===== config.mk =====
export PLATFORM = asap7
export DESIGN_NAME = mm_read_arbiter
export DESIGN_NICKNAME = d
export VERILOG_FILES = /design/src/rtl/mm_read_arbiter_pkg.sv /design/src/rtl/mm_read_arbiter_rr_pick.sv /design/src/rtl/mm_read_arbiter.sv
export SDC_FILE = /design/constraint.sdc
export NUM_CORES = 1
export LEC_CHECK = 0
export ABC_AREA = 1
export BUFFER_PORTS_ARGS = -buffer_cell BUFx2_ASAP7_75t_R
export CAP_MARGIN = 20
export CORE_MARGIN = 1
export CORE_UTILIZATION = 45
export CORNER = TC
export CTS_CLUSTER_SIZE = 40
export DETAILED_ROUTE_END_ITERATION = 8
export GPL_ROUTABILITY_DRIVEN = 0
export MAX_ROUTING_LAYER = M5
export PLACE_DENSITY = 0.88
export SYNTH_ARGS = -nofsm -noshare
export SYNTH_HDL_FRONTEND = slang
export SYNTH_HIERARCHICAL = 1
export SYNTH_MINIMUM_KEEP_SIZE = 0
export SYNTH_SLANG_ARGS = --single-unit

===== constraint.sdc =====
# times in ps, capacitances in fF
create_clock -name clk -period 290 [get_ports clk]
set_input_delay 0 -clock clk [delete_from_list [all_inputs] [get_ports clk]]
set_output_delay 0 -clock clk [all_outputs]
set_load 0.5 [all_outputs]

===== src/rtl/mm_read_arbiter_pkg.sv =====
// Shared types and constants for the round-robin Avalon-MM read arbiter.
package arb_pkg;

    typedef enum logic [1:0] {
        IDLE,
        ISSUE,
        WAIT_RESP
    } arb_state_t;

    localparam int ARB_MAX_REQ         = 8;
    localparam int ARB_DEFAULT_TIMEOUT = 255;

endpackage


===== src/rtl/mm_read_arbiter_rr_pick.sv =====
// Combinational round-robin picker: first set request at or after ptr, wrapping at NUM_REQ.
module rr_pick #(
    parameter int NUM_REQ = 2,
    parameter int PTR_W   = $clog2(NUM_REQ)
) (
    input  logic [NUM_REQ-1:0] req,
    input  logic [PTR_W-1:0]   ptr,
    output logic [PTR_W-1:0]   grant_idx,
    output logic               any
);

    localparam logic [PTR_W:0] NUM_REQ_W = (PTR_W + 1)'(NUM_REQ);

    // NOTE: every output of a combinational block gets a default before any
    // conditional assignment, otherwise synthesis infers a latch.
    always_comb begin
        logic [PTR_W:0] idx;
        grant_idx = '0;
        any       = 1'b0;
        idx       = '0;
        for (int k = 0; k < NUM_REQ; k++) begin
            idx = {1'b0, ptr} + (PTR_W + 1)'(k);
            if (idx >= NUM_REQ_W) begin
                idx = idx - NUM_REQ_W;
            end
            if (!any && req[idx[PTR_W-1:0]]) begin
                any       = 1'b1;
                grant_idx = idx[PTR_W-1:0];
            end
        end
    end

endmodule


===== src/rtl/mm_read_arbiter.sv =====
// Round-robin arbiter sharing one Avalon-MM read port among NUM_REQ masters, one read in flight.
// Optional response watchdog enabled by defining ARB_TIMEOUT_EN.
module mm_read_arbiter
    import arb_pkg::*;
#(
    parameter int NUM_REQ     = 2,
    parameter int ADDR_W      = 32,
    parameter int DATA_W      = 64,
    parameter int TIMEOUT_CYC = ARB_DEFAULT_TIMEOUT
) (
    input  logic                           clk,
    input  logic                           rst,
    input  logic [NUM_REQ-1:0]             req_read,
    input  logic [NUM_REQ-1:0][ADDR_W-1:0] req_address,
    output logic [NUM_REQ-1:0]             req_waitrequest,
    output logic [NUM_REQ-1:0]             req_readdatavalid,
    output logic [DATA_W-1:0]              req_readdata,
    output logic [ADDR_W-1:0]              mm_address,
    output logic                           mm_read,
    input  logic [DATA_W-1:0]              mm_readdata,
    input  logic                           mm_readdatavalid,
    input  logic                           mm_waitrequest,
    output logic [2:0]                     grant_id,
    output logic                           busy,
    output logic                           err_spurious,
    output logic                           err_timeout
);

    localparam int             PTR_W     = $clog2(NUM_REQ);
    localparam logic [PTR_W:0] NUM_REQ_W = (PTR_W + 1)'(NUM_REQ);

    arb_state_t       state;
    logic [PTR_W-1:0] rr_ptr;
    logic [PTR_W-1:0] grant;
    logic [PTR_W-1:0] pick_idx;
    logic             pick_any;
    logic [PTR_W:0]   ptr_inc;
    logic [PTR_W-1:0] next_ptr;
    logic             accept;
    logic             resp_hit;
    logic             timeout_hit;

    rr_pick #(
        .NUM_REQ (NUM_REQ),
        .PTR_W   (PTR_W)
    ) u_rr_pick (
        .req       (req_read),
        .ptr       (rr_ptr),
        .grant_idx (pick_idx),
        .any       (pick_any)
    );

    // Explicit wrap keeps non-power-of-2 requester counts legal.
    assign ptr_inc  = {1'b0, grant} + (PTR_W + 1)'(1);
    assign next_ptr = (ptr_inc >= NUM_REQ_W) ? '0 : ptr_inc[PTR_W-1:0];

    assign accept   = (state == ISSUE) && mm_read && !mm_waitrequest && !rst;
    assign resp_hit = (state == WAIT_RESP) && mm_readdatavalid && !rst;

`ifdef ARB_TIMEOUT_EN
    localparam int CNT_W = ($clog2(TIMEOUT_CYC + 1) > 8) ? $clog2(TIMEOUT_CYC + 1) : 8;

    logic [CNT_W-1:0] wd_cnt;

    // Held at zero through ISSUE so the count starts fresh on entry to WAIT_RESP.
    always_ff @(posedge clk) begin
        if (rst) begin
            wd_cnt <= '0;
        end else if (state == ISSUE) begin
            wd_cnt <= '0;
        end else if (state == WAIT_RESP) begin
            wd_cnt <= wd_cnt + CNT_W'(1);
        end
    end

    // A real response on the expiry cycle wins over the watchdog.
    assign timeout_hit = (state == WAIT_RESP) && !mm_readdatavalid && !rst &&
                         (wd_cnt == CNT_W'(TIMEOUT_CYC));
`else
    // TIMEOUT_CYC is always positive, so the watchdog never fires in this build.
    assign timeout_hit = (TIMEOUT_CYC < 0);
`endif

    // NOTE: sequential state uses non-blocking assignments so every register
    // samples pre-edge values regardless of statement order.
    always_ff @(posedge clk) begin
        if (rst) begin
            state        <= IDLE;
            rr_ptr       <= '0;
            grant        <= '0;
            mm_read      <= 1'b0;
            mm_address   <= '0;
            err_spurious <= 1'b0;
            err_timeout  <= 1'b0;
        end else begin
            err_spurious <= mm_readdatavalid && (state != WAIT_RESP);
            err_timeout  <= timeout_hit;
            case (state)
                IDLE: begin
                    if (pick_any) begin
                        grant      <= pick_idx;
                        mm_read    <= 1'b1;
                        mm_address <= req_address[pick_idx];
                        state      <= ISSUE;
                    end
                end
                ISSUE: begin
                    if (!mm_waitrequest) begin
                        mm_read <= 1'b0;
                        state   <= WAIT_RESP;
                    end
                end
                WAIT_RESP: begin
                    if (resp_hit || timeout_hit) begin
                        rr_ptr <= next_ptr;
                        state  <= IDLE;
                    end
                end
                default: state <= IDLE;
            endcase
        end
    end

    always_comb begin
        req_waitrequest   = '1;
        req_readdatavalid = '0;
        req_readdata      = '0;
        if (accept) begin
            req_waitrequest[grant] = 1'b0;
        end
        if (resp_hit) begin
            req_readdatavalid[grant] = 1'b1;
            req_readdata             = mm_readdata;
        end else if (timeout_hit) begin
            req_readdatavalid[grant] = 1'b1;
        end
    end

    assign busy     = (state != IDLE);
    assign grant_id = 3'(grant);

endmodule


==> results of run 1 <==
## worst max-delay path by stage
| stage | startpoint | slack, ps | end | depth (start not counted) |
|---|---|---|---|---|
| 2_1_floorplan | rr_ptr$_SDFFE_PP0P_ | 69 | mm_address[11]$_SDFFE_PP0P_ | 8 |
| 3_3_place_gp | state[1]$_SDFFE_PP0P_ | 60 | mm_address[13]$_SDFFE_PP0P_ | 4 |
| 3_5_place_dp | state[1]$_SDFFE_PP0P_ | 54 | mm_address[20]$_SDFFE_PP0P_ | 4 |
| 4_1_cts | state[1]$_SDFFE_PP0P_ | 0.4 | req_readdatavalid[0] | 5 |
| 5_1_grt | rr_ptr$_SDFFE_PP0P_ | 0.5 | mm_address[31]$_SDFFE_PP0P_ | 10 |
| 6_report | rr_ptr$_SDFFE_PP0P_ | 9 | mm_address[31]$_SDFFE_PP0P_ | 10 |
## repair_timing
item,CTS,global route
pin swaps,0,0
gates cloned,0,0
setup buffers,1,0
setup endpoints to repair,46,33
hold buffers,137,0
resized for setup,1,1
endpoints found under the hold margin,37,0
## critical path, cell delays in order (launching register included)
cell	delay (ps)
DFFHQNx1_ASAP7_75t_R	56
INVx1_ASAP7_75t_R	17
INVx1_ASAP7_75t_R	12
AOI21x1_ASAP7_75t_R	20
BUFx6f_ASAP7_75t_R	34
NAND2x1_ASAP7_75t_R	23
OAI21x1_ASAP7_75t_R	11
BUFx2_ASAP7_75t_R	24
NOR2x1_ASAP7_75t_R	10
BUFx2_ASAP7_75t_R	27
NOR2x2_ASAP7_75t_R	10
## final cells by class
class                           count  area (um2)
Clock buffer                        7        1.24
Clock inverter                      1      0.0729
Fill cell                         472        30.0
Inverter                           75        3.35
Multi-Input combinational cell    252        29.9
Sequential cell                    38        11.1
Tap cell                           76        2.22
Tie cell                            3       0.131
Timing Repair Buffer              384        28.4
## kinds of logic (layout without fill, tap and decap cells)
family | count (synthesis) | after routing
AOI/OAI and AO/OA | 72 | 72
and+or+nand+nor | 180 | 180
buffers and inverters | 112 | 467
other | 1 | 3
DFF | 38 | 38
## through the flow
stage | hold slack, ps | util (%) | power [mW]
floorplan | 8.39 | - | 0.346
global placement | 27.2 | 61.0 | 0.392
detailed placement | 27.3 | 61.0 | 0.396
CTS | 5.84 | 71.8 | 0.579
global route | 4.73 | 71.8 | 0.602
finish | 6.56 | 71.8 | 0.584
## cells in the mapped netlist, drive strengths merged
master	number	share of area, %
AND3	67	19
AOI21	3	0.72
BUF	37	9.1
DFFHQN	38	23
INV	75	6.9
NAND2	36	6.5
NAND3	4	1.6
NOR2	72	17
OA21	2	0.42
OAI21	67	16
OR2	1	0.18
TIELO	1	0.090
## layer usage
metal | vias to the layer above | global-route usage (%)
M7 | - | -
M2 | 2377 | 21.5
M3 | 351 | 25.4
M6 | 0 | -
M1 | 1946 | -
M4 | 122 | 4.97
M5 | 0 | 5.55
## registers in the layout, summed over array words and instances (netlist names)
register      cells
err_spurious      1
grant             1
mm_address       32
mm_read           1
rr_ptr            1
state             2
## power by group through the flow
stage	Combinational [mW]	Clock, mW	Sequential (mW)
after floorplan	0.153	0	0.193
after global placement	0.198	0	0.194
after detailed placement	0.201	0	0.194
after CTS	0.247	0.145	0.187
after global routing	0.264	0.150	0.188
final	0.252	0.145	0.187
==> summary.md, run 1 <==
Of the total synthesized cell area, the portion taken by XOR and XNOR cells is 0%. The switching component of the power was 0.197 mW. At the pin with the least slew margin, the transition time is 146 ps. The post-synthesis share of cell area spent on and, or, nand and nor gates is 44.1%. The top cell types in the final layout, fill and taps aside, are BUFx2_ASAP7_75t_R, INVx1_ASAP7_75t_R, OAI21x1_ASAP7_75t_R. Setup slack on the critical path of the routed design comes to 9.38 ps. The logs give 4796 for the via total after detailed routing and 2.33 mm for the global-route wire length before repair. Clock skew on the completed layout was measured at 6.09 ps. Cell internal power was estimated by the tool at 0.386 mW. Reg-to-reg critical path endpoint: mm_address[31]$_SDFFE_PP0P_.

Relative to the synthesized area, the layout overhead comes to 56.6%. For this run, the number of standard cells in the final layout without fillers is 836. The run gives 0 as the count of final hold-check violations.

The path with the worst hold slack has its endpoint at err_spurious$_SDFF_PP0_. Entering global routing, the biggest net connects 61 pins. The cell count after synthesis came out at 403.

Combinational logic burns 43.2% of the power. Final layout net count: 893. Setup repair after global routing left no endpoint under its margin. The number of global-route vias before repair is 4912.

Clock-pin slew was measured on the worst setup and hold paths at 41 ps. The number of antenna diodes in the final layout is 0. The die footprint is 154 um2, and the post-place setup slack is 54.3 ps.

The later pin in the worst-skew pair is clocked with a latency of 56 ps. Sequential cells account for 32.0% of the total power. Setup total negative slack on the finished layout was measured at 0 ps. Power spread over the standard cell area amounts to 7640 nW/um2. The clock passes through at most 2 buffers. TritonCTS built the clock tree. The flow ran to the end, and the final reports show no timing, DRC or antenna violations. The worst setup path is launched from a flop.

In this run the most critical hold path is launched from mm_readdatavalid. The placed instances occupy a cell area of 64.9 um2. The final critical delay including setup and external delays came out at 281 ps. The count of warnings emitted by yosys was 33. The type of the tightest min-delay check is input port to flop. Signal routing reaches up to M5. The max-slew violation total from the final report came out at 0.

In the detailed route, the total length drawn on M3 is 724 um. The total I/O pin count is 241, and the required time at the worst-slack endpoint is 333 ps. The height of the die came out at 12.4 um. The die width is 12.4 um, and the total congestion overflow after global routing is 0. CTS placed an instance of BUFx2_ASAP7_75t_R at the clock tree root.

Leaving out fill and tap cells, the most frequent cell in the layout is BUFx2_ASAP7_75t_R. Summing the areas of all fa, ha and maj instances in the mapped netlist gives 0% of the synthesized area. Sort of element at the end of the critical path: a flop. For this configuration, the core starts out at a cell density of 45.8%. The floorplan has 38 rows. Across every metal layer, demand over resource in global routing totals 15.4%. In this run, the clock network consumes 24.8% of the power.

For the worst setup path, the data arrival time is 323 ps. The detail route stage leaves a number of antenna-violating nets equal to 0. The H-tree depth was 2. The M4 routed wirelength was 223 um; the depth of the most critical reg-to-reg path was 10.

The vias per cell was 5.74; the ratio of final minimum period to clock period was 96.8%. Summing the areas of all compound-gate instances in the mapped netlist gives 17.2% of the synthesized area. Summing every instance area after synthesis gives 48.8 um2.

The CTS sink count came out at 38. The startpoint identified for the worst register-to-register timing path is rr_ptr$_SDFFE_PP0P_. The synthesized design contains 38 register bits. Setup violations remaining at the end of the flow were counted as 0.

The logs give 62 for the initial detailed-routing violation count and 1.49 mm for the total wire length. IR analysis of the VDD net gives a maximum drop of 3.40 mV. The worst-case headroom to the max-slew limit came out at 54.3%. The net switching fraction of the power was 33.8%; the HPWL after detailed placement was 1.03 mm. Sequential elements use 22.7% of the synthesized area. Max-cap violations in this run came to 0. The total instance count after detailed placement is 690, and the core box area is 106 um2. The highest net fanout along the worst path was 30; the number of stages on the worst hold path was 5.

The detailed-route wire length per cell was 1.78 um. The number of search-and-repair iterations in the first detailed-routing pass was 4. The number of distinct library cell variants in the gate-level netlist after synthesis was 23; the average size of a mapped cell was 0.121 um2. Clock tree synthesis inserted a total of 5 buffers. The residual DRC count came out at 0.

For this run, the top clock speed supported by timing is 3560 MHz. The leakage power summed over all cells is 70.5 nW, and the wire length on M2 is 425 um. The critical path is of the flop to flop type.

The finished cells cover 76.4 um2. Input and output buffers added on the ports amount to 237. By area, the combinational part of the netlist is dominated by simple AND/OR/NAND/NOR gates.

Setup slack on the worst reg-to-reg path comes out at 9 ps. Cells with a size suffix above 1 make up 60.9% of the layout.
Power figures use the tool's default switching activity.
==> inputs of run 2 (changes only) <==
- CTS_BUF_LIST: not set -> BUFx8_ASAP7_75t_R
==> run 2 against run 1 <==
Die area unchanged. Count of clock-buffer cells in the layout is 2 lower. Final cell count down 8.1%. Core utilization decreased by 4.9 points. Worst setup slack gained 2.5 ps. Critical endpoint is now req_readdatavalid[0]. Flip-flop and latch count unchanged. Non-clock buffer count shrank 68. Largest cell class unchanged.
==> summary.md, run 2 (same netlist as run 1, synthesis figures left out) <==
The run finished with clean final reports. The classification of the worst setup path is flop to output pin. The tools report the CTS sink count as 38 (unchanged). Top register by number of flip-flops: mm_address. The library cells used most frequently in the layout, excluding fill and tap cells, are BUFx2_ASAP7_75t_R, INVx1_ASAP7_75t_R, OAI21x1_ASAP7_75t_R.

The number of search-and-repair iterations in the first detailed-routing pass was 4 (unchanged). The tree is rooted in a BUFx8_ASAP7_75t_R. In the final layout, the registers with the most flip-flops are mm_address: 32 flops, state: 2 flops. The final layout net count was 825 (-7.6%); the max-slew violation total from the final report was 0 (unchanged). For the antenna cell count, the log shows 0 (unchanged). The maximum operating frequency came out at 3600 MHz (+0.90%). In this run the worst setup path begins at state[0]$_SDFFE_PP0P_.

The initial detailed-routing violation count was 76 (+23%). The antenna violation net count after detailed routing is 0 (unchanged). The post-route clock skew was 2.52 ps (-3.57 ps); the leakage power summed over all cells was 64.9 nW (-8.0%). The run gives 106 um2 (unchanged) as the core box area. Placed cell area: 64.9 um2 (unchanged). The slew at the pin with the worst max-slew slack works out to 143 ps (-3.27 ps). The HPWL after detailed placement is 1.03 mm (unchanged). The tools report the largest net degree at the start of global routing as 61 (unchanged).

The M3 layer wire length in the routed design was 589 um (-19%); the required time at the worst-slack endpoint was 290 ps (-43 ps). The non-filler instance count after layout is 768 (-8.1%). The worst-case headroom to the max-slew limit was 55.3% (+1.0 points). The clock group share of total power is 23.0% (-1.8 points).

The number of cells upsized or downsized after cts was 0 (-1). The ratio of final minimum period to clock period was 95.9% (-0.86 points). The run gives 422 um (-0.71%) as the wire length on M2. The total I/O pin count was 241 (unchanged); the count of buffers added by post-CTS timing repair for setup was 0 (-1). The height of the die is 12.4 um (unchanged), and the number of global-route vias before repair is 4436 (-9.7%). Design internal power: 0.345 mW (-11%). For the part of the total power dissipated in combinational logic, the log shows 41.6% (-1.6 points). The run gives 0.190 mW (-3.8%) as the switching component of the power.

The worst hold path belongs to the class input port to flop. Vias per cell: 5.79 (+0.84%). The final critical delay including setup and external delays is 278 ps (-2.51 ps).

The run gives 0 (unchanged) as the count of final hold-check violations. The total wire length is 1.32 mm (-12%), and the detailed-route wire length per cell is 1.71 um (-4.1%). The buffer levels on the longest clock path is 2 (unchanged), and the clock latency on the worst-skew pair is 48 ps (-8 ps).

The register clock-pin slew on the reported worst setup and hold paths is 16 ps (-24 ps). STA classifies the critical path endpoint as an output pin. Setup repair after global routing left no endpoint under its margin. In this run the critical register-to-register path is launched from rr_ptr$_SDFFE_PP0P_. The number of buffers created by CTS was 5 (unchanged).

The final standard cell area without fillers is 71.2 um2 (-6.8%), and the die footprint is 154 um2 (unchanged). The via total after detailed routing came out at 4443 (-7.4%). The layout overhead on the synthesized area came out at 46.0%. The relative contribution of sequential cells to total power is 35.4% (+3.4 points). The net switching fraction of the power came out at 35.5% (+1.7 points). Worst min-delay path startpoint: mm_readdatavalid. The run gives 690 (unchanged) as the total instance count after detailed placement. H-tree depth: 2 (unchanged).

Startpoint type of the worst setup path: a flop. Count of buffers from port buffering: 237 (unchanged). Leaving out fill and tap cells, the most frequent cell in the layout is BUFx2_ASAP7_75t_R. The total congestion overflow after global routing was 0 (unchanged).

The logs give 0 (unchanged) for the residual DRC count and 278 ps (-45 ps) for the arrival time at the worst endpoint. The hold buffer count at CTS is 70 (-49%). For the row count, the log shows 38 (unchanged). For the worst setup slack after layout, the log shows 11.9 ps (+2.51 ps). The run gives 2.08 mm (-11%) as the global-route wire length before repair.

For the number of setup violations in the final report, the log shows 0 (unchanged). For the M4 routed wirelength, the log shows 202 um (-9.4%). The total power divided by cell area is 7510 nW/um2 (-1.7%), and the post-place setup slack is 54.3 ps (unchanged).

TritonCTS built the clock tree. The final-layout setup total negative slack was 0 ps (unchanged). The highest net fanout along the worst path came out at 27 (-10%). Total power: 0.535 mW (-8.4%). The fraction of final layout cells with drive strength greater than 1 was 56.8% (-4.1 points); the number of max-cap violations was 0 (unchanged). The die width is 12.4 um (unchanged), and the effective utilization at floorplan is 45.8% (unchanged).

Global-route total usage across every layer: 13.4% (-2.0 points). The maximum VDD drop came out at 4.12 mV (+21%). The flip-flop count of the largest register after layout came out at 32 (unchanged).
==> run 2: area by class of cell <==
| class | instances | area [um2] |
|---|---|---|
| Fill cell | 505 | 35.2 |
| Multi-Input combinational cell | 252 | 29.9 |
| Timing Repair Buffer | 316 | 23.4 |
| Sequential cell | 38 | 11.1 |
| Inverter | 75 | 3.35 |
| Tap cell | 76 | 2.22 |
| Clock buffer | 5 | 0.875 |
| Clock inverter | 3 | 0.248 |
| Tie cell | 3 | 0.131 |
==> run 2: metal layers <==
layer	track usage, %	share of wire, %	up-vias
M2	21.6	32	2208
M3	20.1	45	323
M5	4.41	7.6	0
M7	-	0	-
M4	4.18	15	102
M6	-	0	0
M1	-	-	1810
==> run 2: path summary, 6_finish.rpt <==
check                                                   end  cells past startpoint  slack [ps]
worst max-delay path                   req_readdatavalid[0]                      6          12
worst min-delay path                err_spurious$_SDFF_PP0_                      4           4
worst max register to register  mm_address[11]$_SDFFE_PP0P_                      9          41
worst min register to register  mm_address[29]$_SDFFE_PP0P_                      3          68
==> run 2: per-stage QoR <==
stage	util [%]	hold slack (ps)
floorplan	-	8.39
global placement	61.0	27.2
detailed placement	61.0	27.3
CTS	66.9	4.16
global route	66.9	5.62
finish	66.9	3.84
==> run 2: power groups by stage <==
| stage | Clock [mW] | Combinational, mW | Sequential [mW] |
|---|---|---|---|
| CTS | 0.124 | 0.222 | 0.189 |
| global placement | 0 | 0.198 | 0.194 |
| detailed placement | 0 | 0.201 | 0.194 |
| global route | 0.129 | 0.234 | 0.190 |
| finish | 0.123 | 0.222 | 0.189 |
| floorplan | 0 | 0.153 | 0.193 |
==> run 2: worst max-delay path, cell delays in order (launching register included) <==
cell and delay (ps):
DFFHQNx1_ASAP7_75t_R 78, INVx2_ASAP7_75t_R 27, NOR2x2_ASAP7_75t_R 16, BUFx3_ASAP7_75t_R 46, NAND3x1_ASAP7_75t_R 29, INVx1_ASAP7_75t_R 11
BUFx2_ASAP7_75t_R 19
==> inputs of run 3 (changes only) <==
- CORE_UTILIZATION: 45 -> 46
- PLACE_DENSITY: 0.88 -> 0.9
==> run 3 against run 2 <==
Maximum frequency grew 0.25%. Final cell count did not move. Count of clock-buffer cells in the layout unchanged. Hold slack gained 0.091 ps. Non-clock buffer count increased by 3. Routed wire length down 0.53%. Sequential power is essentially flat. Flip-flop and latch count stayed put. Largest power group unchanged.
==> summary.md, run 3 (same netlist as run 1, synthesis figures left out) <==
The run finished with clean final reports. The max-slew violation total from the final report came out at 0 (unchanged). The maximum cell stage delay along the critical path was 78 ps (about the same); the ratio of final minimum period to clock period was 95.7% (-0.24 points). The die footprint is 151 um2 (-1.8%), and the slew at the pin with the worst max-slew slack is 143 ps (-0.0487 ps). The wire length on M2 is 463 um (+9.7%), and the maximum operating frequency is 3600 MHz (+0.25%). Setup repair after global routing left no endpoint under its margin. The tools report the total I/O pin count as 241 (unchanged). The run gives 1.55 ps (-0.970 ps) as the post-route clock skew. The setup path with the least slack is of type flop to output pin. The tools report the launch point of the worst path as state[0]$_SDFFE_PP0P_.

The critical path ends at req_readdata[10]. Number of max-cap violations: 0 (unchanged). The cell sitting at the root of the clock tree is a BUFx8_ASAP7_75t_R. The minimum setup slack among reg-to-reg paths came out at 38 ps (-4 ps). The logs give 70.0% (+3.1 points) for the share of the core filled with cells and 3.07 mV (-25%) for the maximum VDD drop.

Clock latency on the worst-skew pair: 47 ps (about the same). For the worst setup slack after layout, the log shows 12.6 ps (+0.682 ps). The count of buffers added by post-CTS timing repair for setup came out at 0 (unchanged).

The initial detailed-routing violation count was 49 (-36%); the fraction of final layout cells with drive strength greater than 1 was 57.1% (+0.27 points). The total power is 0.531 mW (-0.62%), and the die width is 12.3 um (-0.91%). Number of setup violations in the final report: 0 (unchanged). The tools report the number of global-route vias before repair as 4533 (+2.2%). In the layout the commonest cells are BUFx2_ASAP7_75t_R, INVx1_ASAP7_75t_R, OAI21x1_ASAP7_75t_R. The run gives 1.31 mm (-0.53%) as the total wire length. The flip-flop count of the largest register after layout was 32 (unchanged). For the arrival time at the worst endpoint, the log shows 277 ps (about the same). TritonCTS built the clock tree.

For the final layout net count, the log shows 828 (+0.36%). The count of final hold-check violations is 0 (unchanged), and the global-route wire length before repair is 2.07 mm (about the same). STA classifies the critical path startpoint as a flop. Walking the worst path, the cells encountered are INVx2 > NOR2x2 > BUFx10 > AND3x4 > BUFx2.

The library cell used most frequently in the layout, excluding fill and tap cells, is BUFx2_ASAP7_75t_R. Launch point of the worst reg-to-reg path: rr_ptr$_SDFFE_PP0P_. The register clock-pin slew on the reported worst setup and hold paths came out at 15 ps (-2 ps). The via total after detailed routing is 4382 (-1.4%). The top register by number of flip-flops was mm_address.

The run gives 1.03 mm (+0.69%) as the HPWL after detailed placement. The worst-case headroom to the max-slew limit came out at 55.3% (about the same). The run gives 49.3 ps (-5.05 ps) as the post-place setup slack.

The final critical delay including setup and external delays was 277 ps (-0.682 ps); the M4 routed wirelength was 153 um (-24%). For the final-layout setup total negative slack, the log shows 0 ps (unchanged). The worst register-to-register path ends at mm_address[21]$_SDFFE_PP0P_. The antenna violation net count after detailed routing was 0 (unchanged); the row count was 37 (-2.6%). The required time at the worst-slack endpoint is 290 ps (about the same), and the detailed-route wire length per cell is 1.70 um (-0.53%). The vias per cell is 5.71 (-1.4%).

The largest net degree at the start of global routing was 60 (-1.6%). The total congestion overflow after global routing came out at 0 (unchanged). The total instance count after detailed placement was 692 (+0.29%).

After detailed routing, no signal wire sits above M5. The largest registers in the layout are mm_address: 32 flops, state: 2 flops. The M3 layer wire length in the routed design was 592 um (+0.51%). The type of the tightest min-delay check is input port to flop. The total power divided by cell area is 7410 nW/um2 (-1.4%). The depth of the most critical reg-to-reg path works out to 9 (unchanged).

The tools report the leakage power summed over all cells as 66.1 nW (+1.9%). The placed cell area is 65.6 um2 (+1.1%), and the global-route total usage across every layer is 13.5% (+0.15 points). The tools report the final standard cell area without fillers as 71.7 um2 (+0.76%). For the core box area, the log shows 102 um2 (-3.6%). The sort of element at the end of the critical path is an output pin. The tools report the H-tree depth as 2 (unchanged). The run gives 0 (unchanged) as the residual DRC count. Antenna cell count: 0 (unchanged).

The count of buffers from port buffering was 237 (unchanged); the number of search-and-repair iterations in the first detailed-routing pass was 4 (unchanged). The slowest stage of the critical path is the DFFHQNx2_ASAP7_75t_R cell. The height of the die was 12.3 um (-0.91%). The run gives 38 (unchanged) as the CTS sink count.

For the buffer levels on the longest clock path, the log shows 2 (unchanged). The tools report the number of buffers created by CTS as 5 (unchanged). Effective utilization at floorplan: 47.6% (+1.7 points).

Relative to the synthesized area, the layout overhead comes to 47.1%. The non-filler instance count after layout is 768 (unchanged), and the highest net fanout along the worst path is 41 (+52%). The final-layout worst hold slack came out at 3.93 ps (+0.0915 ps).
## run 3: changes by cell type in the layout (fill, tap and decap cells not counted)
cell | before | now
BUFx10_ASAP7_75t_R | 0 | 1
BUFx2_ASAP7_75t_R | 307 | 306
BUFx3_ASAP7_75t_R | 5 | 3
BUFx6f_ASAP7_75t_R | 4 | 9
DFFHQNx1_ASAP7_75t_R | 38 | 36
DFFHQNx2_ASAP7_75t_R | 0 | 2
INVx1_ASAP7_75t_R | 72 | 73
INVx3_ASAP7_75t_R | 1 | 0
INVx4_ASAP7_75t_R | 3 | 2
## run 3: final cells by class
| class | instances | area, um2 |
|---|---|---|
| Fill cell | 475 | 30.8 |
| Multi-Input combinational cell | 252 | 29.9 |
| Timing Repair Buffer | 319 | 24.1 |
| Sequential cell | 38 | 11.1 |
| Inverter | 75 | 3.35 |
| Tap cell | 74 | 2.16 |
| Clock buffer | 5 | 0.875 |
| Clock inverter | 2 | 0.131 |
| Tie cell | 3 | 0.131 |
## run 3: layer usage
layer	vias to the layer above	track usage (%)
M7	-	-
M2	2144	21.1
M4	111	4.12
M3	312	21.1
M1	1815	-
M5	0	4.32
M6	0	-
## run 3: report_power, final
| group | switching, mW | leakage [nW] | internal, mW |
|---|---|---|---|
| registers | 0.00767 | 8.73 | 0.182 |
| logic | 0.123 | 56.1 | 0.103 |
| clock network | 0.0543 | 1.32 | 0.0611 |
| total | 0.185 | 66.1 | 0.346 |
## run 3: worst max-delay path: cells and delay by family, from the launching register on
kind / cells / cell delay, ps
flip-flops: 1 / 78
buffers and inverters: 3 / 83
AND/OR/NAND/NOR: 2 / 57
## run 3: repair_timing
item | 4_1_cts | 5_1_grt
setup endpoints to repair | 0 | 14
resized for setup | 0 | 2
hold buffers | 69 | 0
endpoints found under the hold margin | 37 | 0
## run 3: worst min path at each step
stage / depth (start not counted) / to / startpoint / slack (ps)
after floorplan: 2 / mm_read$_SDFFE_PP0P_ / mm_waitrequest / 8
after global placement: 2 / mm_read$_SDFFE_PP0P_ / rst / 28
after detailed placement: 2 / mm_read$_SDFFE_PP0P_ / rst / 28
after CTS: 4 / err_spurious$_SDFF_PP0_ / mm_readdatavalid / 5
after global routing: 4 / err_spurious$_SDFF_PP0_ / mm_readdatavalid / 5
final: 4 / err_spurious$_SDFF_PP0_ / mm_readdatavalid / 4
